File: src/rtl/mem_stage_sram_ctrl_pkg.sv
// Shared types, widths and defaults for the memory-stage SRAM controller.
package mem_stage_sram_ctrl_pkg;

    localparam int unsigned WORD_W      = 32;
    localparam int unsigned SRAM_ADDR_W = 18;
    localparam int unsigned SRAM_DATA_W = 16;
    localparam int unsigned WADDR_W     = SRAM_ADDR_W - 1;

    localparam logic [WORD_W-1:0] BASE_ADDR_DEF   = 32'd1024;
    localparam int unsigned       WAIT_CYCLES_DEF = 3;

    typedef enum logic [1:0] {
        ST_IDLE,
        ST_LO,
        ST_HI,
        ST_DONE
    } state_e;

    // Word index of a byte address inside data memory; the subtraction wraps below base.
    function automatic logic [WADDR_W-1:0] word_addr_of(
        input logic [WORD_W-1:0] byte_addr,
        input logic [WORD_W-1:0] base
    );
        return WADDR_W'((byte_addr - base) >> 2);
    endfunction

endpackage

File: src/rtl/mem_stage_sram_ctrl_wait_counter.sv
// Per-phase wait counter: loaded at the start of each 16-bit access, counts down to
// the final cycle of the phase and flags the cycles in which the write strobe is low.
module sram_wait_counter
    import mem_stage_sram_ctrl_pkg::*;
#(
    parameter int unsigned WAIT_CYCLES = WAIT_CYCLES_DEF
) (
    input  logic clk,
    input  logic rst_n,
    input  logic load,
    output logic last,
    output logic we_window
);

    localparam int unsigned      CNT_W    = $clog2(WAIT_CYCLES);
    localparam logic [CNT_W-1:0] LOAD_VAL = CNT_W'(WAIT_CYCLES - 1);

    logic [CNT_W-1:0] count;

    // NOTE: sequential state uses non-blocking assignments so every flop samples
    // pre-edge values regardless of process ordering.
    always_ff @(posedge clk) begin
        if (!rst_n) begin
            count <= '0;
        end else if (load) begin
            count <= LOAD_VAL;
        end else if (count != '0) begin
            count <= count - CNT_W'(1);
        end
    end

    assign last      = (count == '0);
    assign we_window = !last;

endmodule

File: src/rtl/mem_stage_sram_ctrl.sv
// Memory-stage responder: splits a 32-bit load/store into two 16-bit asynchronous SRAM
// accesses and freezes the pipeline meanwhile. Define SRAM_LAST_WRITE_HIT_EN for last-write read bypass.
module mem_stage_sram_ctrl
    import mem_stage_sram_ctrl_pkg::*;
#(
    parameter logic [WORD_W-1:0] BASE_ADDR   = BASE_ADDR_DEF,
    parameter int unsigned       WAIT_CYCLES = WAIT_CYCLES_DEF
) (
    input  logic                   clk,
    input  logic                   rst_n,
    input  logic                   mem_r_en,
    input  logic                   mem_w_en,
    input  logic [WORD_W-1:0]      alu_res,
    input  logic [WORD_W-1:0]      st_val,
    output logic [WORD_W-1:0]      rd_data,
    output logic                   ready,
    output logic                   freeze,
    output logic [SRAM_ADDR_W-1:0] sram_addr,
    output logic [SRAM_DATA_W-1:0] sram_dq_o,
    output logic                   sram_dq_oe,
    input  logic [SRAM_DATA_W-1:0] sram_dq_i,
    output logic                   sram_we_n
);

    state_e              state, state_next;
    logic [WADDR_W-1:0]  req_word, word_q;
    logic [WORD_W-1:0]   data_q;
    logic                write_q;
    logic                req, read_hit, cnt_load, cnt_last, we_window;

    assign req      = mem_r_en | mem_w_en;
    assign req_word = word_addr_of(alu_res, BASE_ADDR);
    // DONE drops freeze so the pipeline advances past a request that is still visible.
    assign freeze   = req & (state != ST_DONE);

`ifdef SRAM_LAST_WRITE_HIT_EN
    logic               buf_valid;
    logic [WADDR_W-1:0] buf_addr;
    logic [WORD_W-1:0]  buf_data;

    always_ff @(posedge clk) begin
        if (!rst_n) begin
            buf_valid <= 1'b0;
        end else if (state == ST_HI && cnt_last && write_q) begin
            buf_valid <= 1'b1;
        end
    end

    // NOTE: only the valid bit is reset; address and data are qualified by it.
    always_ff @(posedge clk) begin
        if (state == ST_HI && cnt_last && write_q) begin
            buf_addr <= word_q;
            buf_data <= data_q;
        end
    end

    assign read_hit = !mem_w_en && buf_valid && (buf_addr == req_word);
`else
    assign read_hit = 1'b0;
`endif

    sram_wait_counter #(
        .WAIT_CYCLES (WAIT_CYCLES)
    ) u_wait (
        .clk       (clk),
        .rst_n     (rst_n),
        .load      (cnt_load),
        .last      (cnt_last),
        .we_window (we_window)
    );

    always_ff @(posedge clk) begin
        if (!rst_n) begin
            state <= ST_IDLE;
        end else begin
            state <= state_next;
        end
    end

    // NOTE: every combinational output gets a default first so no path infers a latch.
    always_comb begin
        state_next = state;
        cnt_load   = 1'b0;
        case (state)
            ST_IDLE: begin
                if (req) begin
                    if (read_hit) begin
                        state_next = ST_DONE;
                    end else begin
                        state_next = ST_LO;
                        cnt_load   = 1'b1;
                    end
                end
            end
            ST_LO: begin
                if (cnt_last) begin
                    state_next = ST_HI;
                    cnt_load   = 1'b1;
                end
            end
            ST_HI: begin
                if (cnt_last) begin
                    state_next = ST_DONE;
                end
            end
            ST_DONE: state_next = ST_IDLE;
            default: state_next = ST_IDLE;
        endcase
    end

    always_ff @(posedge clk) begin
        if (!rst_n) begin
            word_q  <= '0;
            data_q  <= '0;
            write_q <= 1'b0;
            rd_data <= '0;
        end else begin
            if (state == ST_IDLE && req) begin
                word_q  <= req_word;
                data_q  <= st_val;
                write_q <= mem_w_en;
            end
            // The SRAM read data has settled by the final cycle of each phase.
            if (cnt_last && !write_q) begin
                if (state == ST_LO) rd_data[15:0]  <= sram_dq_i;
                if (state == ST_HI) rd_data[31:16] <= sram_dq_i;
            end
`ifdef SRAM_LAST_WRITE_HIT_EN
            if (state == ST_IDLE && req && read_hit) begin
                rd_data <= buf_data;
            end
`endif
        end
    end

    always_comb begin
        ready      = 1'b0;
        sram_addr  = '0;
        sram_dq_o  = '0;
        sram_dq_oe = 1'b0;
        sram_we_n  = 1'b1;
        case (state)
            ST_LO, ST_HI: begin
                sram_addr  = {word_q, (state == ST_HI)};
                sram_dq_o  = (state == ST_HI) ? data_q[31:16] : data_q[15:0];
                sram_dq_oe = write_q;
                // Strobe rises in the last cycle while address and data stay put.
                sram_we_n  = !(write_q && we_window);
            end
            ST_DONE: ready = 1'b1;
            default: ready = 1'b0;
        endcase
    end

endmodule

File: config.mk
export PLATFORM = ihp-sg13g2
export DESIGN_NAME = mem_stage_sram_ctrl
export DESIGN_NICKNAME = d
export VERILOG_FILES = /design/src/rtl/mem_stage_sram_ctrl_pkg.sv /design/src/rtl/mem_stage_sram_ctrl_wait_counter.sv /design/src/rtl/mem_stage_sram_ctrl.sv
export SDC_FILE = /design/constraint.sdc
export NUM_CORES = 1
export LEC_CHECK = 0
export ABC_AREA = 1
export BUFFER_PORTS_ARGS = -buffer_cell sg13g2_buf_2
export CAP_MARGIN = 15
export CORE_MARGIN = 20
export CORE_UTILIZATION = 40
export CTS_CLUSTER_DIAMETER = 60
export DETAILED_ROUTE_END_ITERATION = 6
export PLACE_DENSITY = 0.73
export SLEW_MARGIN = 10
export SYNTH_ARGS = -nofsm -noshare
export SYNTH_HDL_FRONTEND = slang
export SYNTH_SLANG_ARGS = --single-unit
File: constraint.sdc
create_clock -name clk -period 1.45 [get_ports clk]
set_clock_uncertainty 0.1 [all_clocks]
set_input_delay 0.29 -clock clk [delete_from_list [all_inputs] [get_ports clk]]
set_output_delay 0.29 -clock clk [all_outputs]
set_load 0.02 [all_outputs]
==> results.py, run 1 <==
metrics = {
    "status": {
        "status": "complete, but fails checks",
        "violations": "max-fanout violations, negative setup slack",
    },
    "floorplan": {
        "die_area_um2": 30400,
        "io-pin-count": 154,
        "fp-row-count": 34,
        "core_um2": 17200,
        "taps": 0,
        "die_h_um": 174,
        "dieWidth_um": 174,
        "start_util_pct": 42.0,
    },
    "cells_and_area": {
        "layout_common_cells": "141 x buf_2, 97 x o21ai_1, 95 x inv_1",
        "area_delta_synth_final_pct": 39.4,
        "drive_gt1_share_pct": 26.0,
        "fillers": 973,
        "final_nets": 823,
        "mostFrequentLayoutCell": "buf_2",
        "final_cell_area_um2": 10100,
        "antenna_cells_inserted": 0,
        "fin_cells": 747,
    },
    "clock_network": {
        "htree_levels": 4,
        "clk_path_buf_depth": 2,
        "insertion_delay_ns": 0.33,
        "cts.clk_slew.worst_paths_ns": 0.03,
        "root_buffer": "buf_4",
        "cts_num_sinks": 86,
        "cts_buffers": 17,
        "cts_tree": "built",
    },
    "power_and_ir_drop": {
        "combPwrFrac_pct": 20.4,
        "intPower_mw": 5.12,
        "power_density_nw_per_um2": 662,
        "seqPwrFrac_pct": 57.3,
        "p_sw_mw": 1.55,
        "swShare_pct": 23.2,
        "clock_power_share_pct": 22.2,
        "peakVddDrop_mv": 7.36,
        "p_leak_nw": 502,
    },
    "route": {
        "antenna_left": 0,
        "via_per_inst": 4.98,
        "totalWireLength_mm": 16.9,
        "first_pass_iters": 5,
        "drcViolationCount": 0,
        "drt_iter0_markers": 149,
        "vias": 3720,
        "wl_per_cell_um": 22.6,
    },
    "placed_design": {
        "dp.cells": 708,
        "port_buffers": 138,
        "dpl_cell_area_um2": 9310,
        "dp_slack_ns": 0.0881,
        "dp_hpwl_mm": 13.5,
        "place.gp.congestion": 0.553,
    },
    "setup_path": {
        "path_cells": "inv_4, nor2_2, buf_2, nor2b_2, buf_2, nor2b_1, buf_2",
        "start_kind": "flop",
        "end_kind": "output pin",
        "path_common_cell": "buf_2",
        "crit_path_max_fanout": 5,
        "cpPeakStageDelay_ns": 0.20,
        "critPathSlowestCell": "dfrbpq_2",
        "crit_arrival_ns": 1.09,
        "critPathKind": "reg -> out",
        "required_ns": 1.06,
    },
    "sta": {
        "rsz0062_at_grt": "true",
        "setup_viol": 18,
        "slew_headroom_pct": 92.4,
        "setup_slack_ns": -0.0314,
        "fin_crit_sh_pct": 102,
        "period_needed_ns": 1.48,
        "drv_fanout": 1,
        "fmax_mhz": 675,
        "tightest_slew_ns": 0.190,
        "hold-worst-slack_ns": 0.0173,
        "drv_slew": 0,
        "hold_viol_final": 0,
        "tns_ns": -0.261,
    },
    "yosys": {
        "yosysWarnings": 1,
        "yosysTopAreaCell": "dfrbpq_1",
        "synth.distinct_cells": 19,
        "syn_area_um2": 7230,
        "ys_seq_elements": 86,
        "postSynthCellCount": 462,
        "yosysTopAreaCellShare_pct": 58.3,
        "syn_avg_cell_area_um2": 15.6,
        "seq_area_frac_synth_pct": 58.3,
        "synth.area.top_cells": "dfrbpq_1 58%, o21ai_1 12%, a21oi_1 11%, inv_1 6.5%, nand2_1 2.8%",
    },
    "grt": {
        "antenna_found_initial": 0,
        "grt_usage_pct": 7.54,
        "overflow": 0,
        "grt_pass1_vias": 3913,
        "grt_max_degree": 17,
        "grt_pass1_wl_mm": 25.9,
    },
    "hold_path": {
        "hold_class": "in -> reg",
    },
    "flow_run": {
        "drv_cap": 0,
    },
}
-- metal layers --
layer	vias up	wire length, um	track usage [%]
Metal1	2031	-	-
Metal3	50	7170	11.5
Metal2	1637	9460	19.5
Metal5	-	12	0
Metal4	2	239	0
-- flip-flops by register name (all words and copies together), names as in the netlist --
name          count
data_q           32
rd_data          32
state             2
u_wait.count      2
word_q           17
write_q           1
-- power by group through the flow --
stage	clock, mW	combinational, mW	sequential [mW]
2_1_floorplan	0	0.652	3.90
3_3_place_gp	0	1.19	3.84
3_5_place_dp	0	1.23	3.86
4_1_cts	1.52	1.33	3.82
5_1_grt	1.62	1.51	3.85
6_report	1.48	1.36	3.82
-- area by class of cell --
| type | instances | area, um^2 | area share, % |
|---|---|---|---|
| clock buffers | 17 | 392 | 3.89 |
| clock inverters | 10 | 54.4 | 0.540 |
| inverters | 86 | 474 | 4.70 |
| multi-input cells | 258 | 2340 | 23.2 |
| flip-flops and latches | 86 | 4220 | 41.8 |
| tie cells | 86 | 624 | 6.19 |
| repair buffers | 204 | 1980 | 19.6 |
-- kinds of logic (layout without fill, tap and decap cells) --
| group | count (synthesis) | count (layout) | share of synthesized area [%] |
|---|---|---|---|
| buffers and inverters | 117 | 317 | 9.86 |
| other | 1 | 86 | 0.100 |
| AO/OA/AOI/OAI | 184 | 184 | 23.1 |
| XOR/XNOR | 4 | 4 | 0.803 |
| AND/OR/NAND/NOR | 70 | 70 | 7.86 |
| flip-flops | 86 | 86 | 58.3 |
-- synthesized netlist by cell type --
cell type	n
xnor2_1	2
nor2b_2	1
dfrbpq_1	86
nor2_2	2
buf_2	3
a21oi_1	87
o21ai_1	97
inv_1	86
nand3_1	3
buf_1	26
nor2b_1	11
tiehi	1
nor2_1	20
nor3_1	1
nand2_2	3
nor3_2	1
buf_4	2
nand2_1	28
xor2_1	2
-- timing repair --
| action | in CTS | in global routing |
|---|---|---|
| pin swaps | 2 | 2 |
| endpoints found under the setup margin | 36 | 40 |
| setup buffers | 5 | 7 |
| gates resized for setup | 27 | 7 |
| hold endpoints to repair | 0 | 0 |
| hold buffers | 0 | 0 |
-- critical path: cells and delay by family (launching register included) --
kind / cells / cell delay [ns]
buf+inv: 4 / 0.36
flops: 1 / 0.20
simple gates: 3 / 0.20
-- through the flow --
stage | util (%) | total power, mW
3_3_place_gp | 54.1 | 5.03
3_5_place_dp | 54.1 | 5.08
2_1_floorplan | - | 4.55
4_1_cts | 58.0 | 6.67
6_report | 58.5 | 6.67
5_1_grt | 58.5 | 6.98
-- worst paths after layout --
kind / start / endpoint / slack (ns) / cells after the start
worst max-delay path: state[1]$_SDFFE_PN0P_ / sram_addr[13] / -0.03 / 7
worst min-delay path: alu_res[10] / word_q[8]$_SDFFE_PN0P_ / 0.02 / 2
worst max register to register: state[1]$_SDFFE_PN0P_ / rd_data[9]$_SDFFE_PN0P_ / 0.13 / 8
worst min register to register: u_wait.count[0]$_SDFFE_PP0P_ / u_wait.count[0]$_SDFFE_PP0P_ / 0.18 / 1
Note: power is estimated with default switching activity, not from simulation.
==> run 2, diff against run 1 <==
==> constraint.sdc (replaced) <==
create_clock -name clk -period 1.45 [get_ports clk]
set_clock_uncertainty 0.1 [all_clocks]
set_input_delay 0.435 -clock clk [delete_from_list [all_inputs] [get_ports clk]]
set_output_delay 0.435 -clock clk [all_outputs]
set_load 0.02 [all_outputs]
==> run 2 against run 1 <==
Effect of this change: the run still ends with max-fanout violations, negative setup slack unresolved; via count increased by 2.2%; sequential power hardly changed; clock-buffer cell count is the same; utilization is 1.2 points higher; register-to-register slack improved by 0.05 ns; hold slack gained 0.14 ns.
==> results.py, run 2 (same netlist as run 1, synthesis figures left out) <==
metrics = {
    "placed_design": {
        "dp_hpwl_mm": 13.5,
        "dp_slack_ns": -0.0202,
        "place.gp.congestion": 0.555,
        "port_buffers": 138,
    },
    "setup_path": {
        "required_ns": 0.92,
        "cp_num_buf_inv": 4,
        "crit_path_max_fanout": 6,
        "cpPeakStageDelay_ns": 0.20,
        "path_cells": "inv_4, nor2_2, buf_8, buf_16, nand2_2, o21ai_1, buf_2",
        "critPathSlowestCell": "dfrbpq_2",
        "end_kind": "output pin",
        "cp_top_family": "buffers and inverters",
        "crit_arrival_ns": 1.09,
        "start_kind": "flop",
        "critPathKind": "reg -> out",
    },
    "cells_and_area": {
        "fillers": 920,
        "area_delta_synth_final_pct": 42.4,
        "layout_common_cells": "138 x buf_2, 97 x o21ai_1, 94 x inv_1",
        "multi_input_area_um2": 2390,
        "seqCellArea_um2": 4220,
        "reg.largest.list": "data_q: 32 flops, rd_data: 32 flops, word_q: 17 flops",
        "antenna_cells_inserted": 0,
        "final_nets": 819,
        "drive_gt1_share_pct": 29.5,
        "mostFrequentLayoutCell": "buf_2",
    },
    "clock_network": {
        "root_buffer": "buf_4",
        "cts.clk_slew.worst_paths_ns": 0.04,
        "cts_num_sinks": 86,
        "ctsHoldBuffers": 0,
        "cts_tree": "built",
        "htree_levels": 4,
        "insertion_delay_ns": 0.33,
        "cts_buffers": 17,
        "clk_path_buf_depth": 2,
    },
    "floorplan": {
        "fp-row-count": 34,
        "io-pin-count": 154,
        "die_h_um": 174,
        "core_um2": 17200,
        "taps": 0,
        "die_area_um2": 30400,
        "dieWidth_um": 174,
        "start_util_pct": 42.0,
    },
    "sta": {
        "tightest_slew_ns": 0.196,
        "fmax_mhz": 614,
        "slew_headroom_pct": 92.2,
        "setup_viol": 36,
        "hold_viol_final": 0,
        "setup_slack_ns": -0.178,
        "rsz0062_at_grt": "true",
        "period_needed_ns": 1.63,
        "hold-worst-slack_ns": 0.162,
        "drv_slew": 0,
        "fin_crit_sh_pct": 112,
        "drv_fanout": 1,
    },
    "route": {
        "vias": 3803,
        "totalWireLength_mm": 16.9,
        "antenna_left": 0,
        "via_per_inst": 5.12,
        "wl_per_cell_um": 22.7,
        "first_pass_iters": 4,
        "drt_iter0_markers": 152,
        "drcViolationCount": 0,
    },
    "flow_run": {
        "drv_cap": 0,
    },
    "grt": {
        "grt_max_degree": 17,
        "grt_pass1_wl_mm": 25.4,
        "antenna_found_initial": 0,
        "grt_usage_pct": 7.40,
        "overflow": 0,
        "grt_pass1_vias": 3923,
    },
    "hold_path": {
        "hold_class": "in -> reg",
    },
    "status": {
        "status": "complete, but fails checks",
        "violations": "max-fanout violations, negative setup slack",
    },
    "power_and_ir_drop": {
        "finalPower_mw": 6.76,
        "peakVddDrop_mv": 9.30,
        "p_leak_nw": 503,
        "power_density_nw_per_um2": 657,
    },
}
[run 2: cell count changes in the layout (fill, tap and decap cells not counted), moves of 3 or more]
cell     delta
nand2_1    -10
buf_1      -14
buf_8      +11
nand2_2    +10
buf_2       -3
[run 2: layout make-up]
type | instances | share of cell area (%)
Inverter | 86 | 4.62
Clock inverter | 10 | 0.529
Timing Repair Buffer | 200 | 20.8
Tie cell | 86 | 6.06
Multi-Input combinational cell | 258 | 23.2
Clock buffer | 17 | 3.81
Sequential cell | 86 | 41.0
[run 2: worst paths after layout]
path	end	slack, ns	from	cells after the start
max reg2reg	word_q[4]$_SDFFE_PN0P_	0.18	state[1]$_SDFFE_PN0P_	8
max	sram_dq_o[15]	-0.18	state[1]$_SDFFE_PN0P_	7
min reg2reg	rd_data[2]$_SDFFE_PN0P_	0.19	rd_data[2]$_SDFFE_PN0P_	2
min	word_q[8]$_SDFFE_PN0P_	0.16	alu_res[10]	2
[run 2: metal layers]
layer	track usage [%]	part of all wire (%)	routed length [um]	up-vias
Metal3	11.8	44	7390	86
Metal2	18.5	53	8970	1685
Metal5	0	0	0	-
Metal1	-	-	-	2032
Metal4	0	3.1	527	0
[run 2: per-stage QoR]
step           util [%]  setup TNS [ns]  cells  instance area (um^2)
3_3_place_gp       54.8               0    712                  9430
5_1_grt            59.8           -7.91    743                 10300
6_report           59.8           -5.34    743                 10300
4_1_cts            59.2           -5.62    741                 10200
2_1_floorplan         -               0    547                  7850
3_5_place_dp       54.8         -0.0334    712                  9430
[run 2: what timing repair did]
action | 4_1_cts | 5_1_grt
setup endpoints to repair | 36 | 37
pin swaps | 2 | 2
gates resized for setup | 44 | 14
setup buffers | 2 | 2
[run 2: power breakdown]
part | switching (mW) | internal, mW
clock network | 0.629 | 0.852
logic | 0.830 | 0.624
registers | 0.106 | 3.72
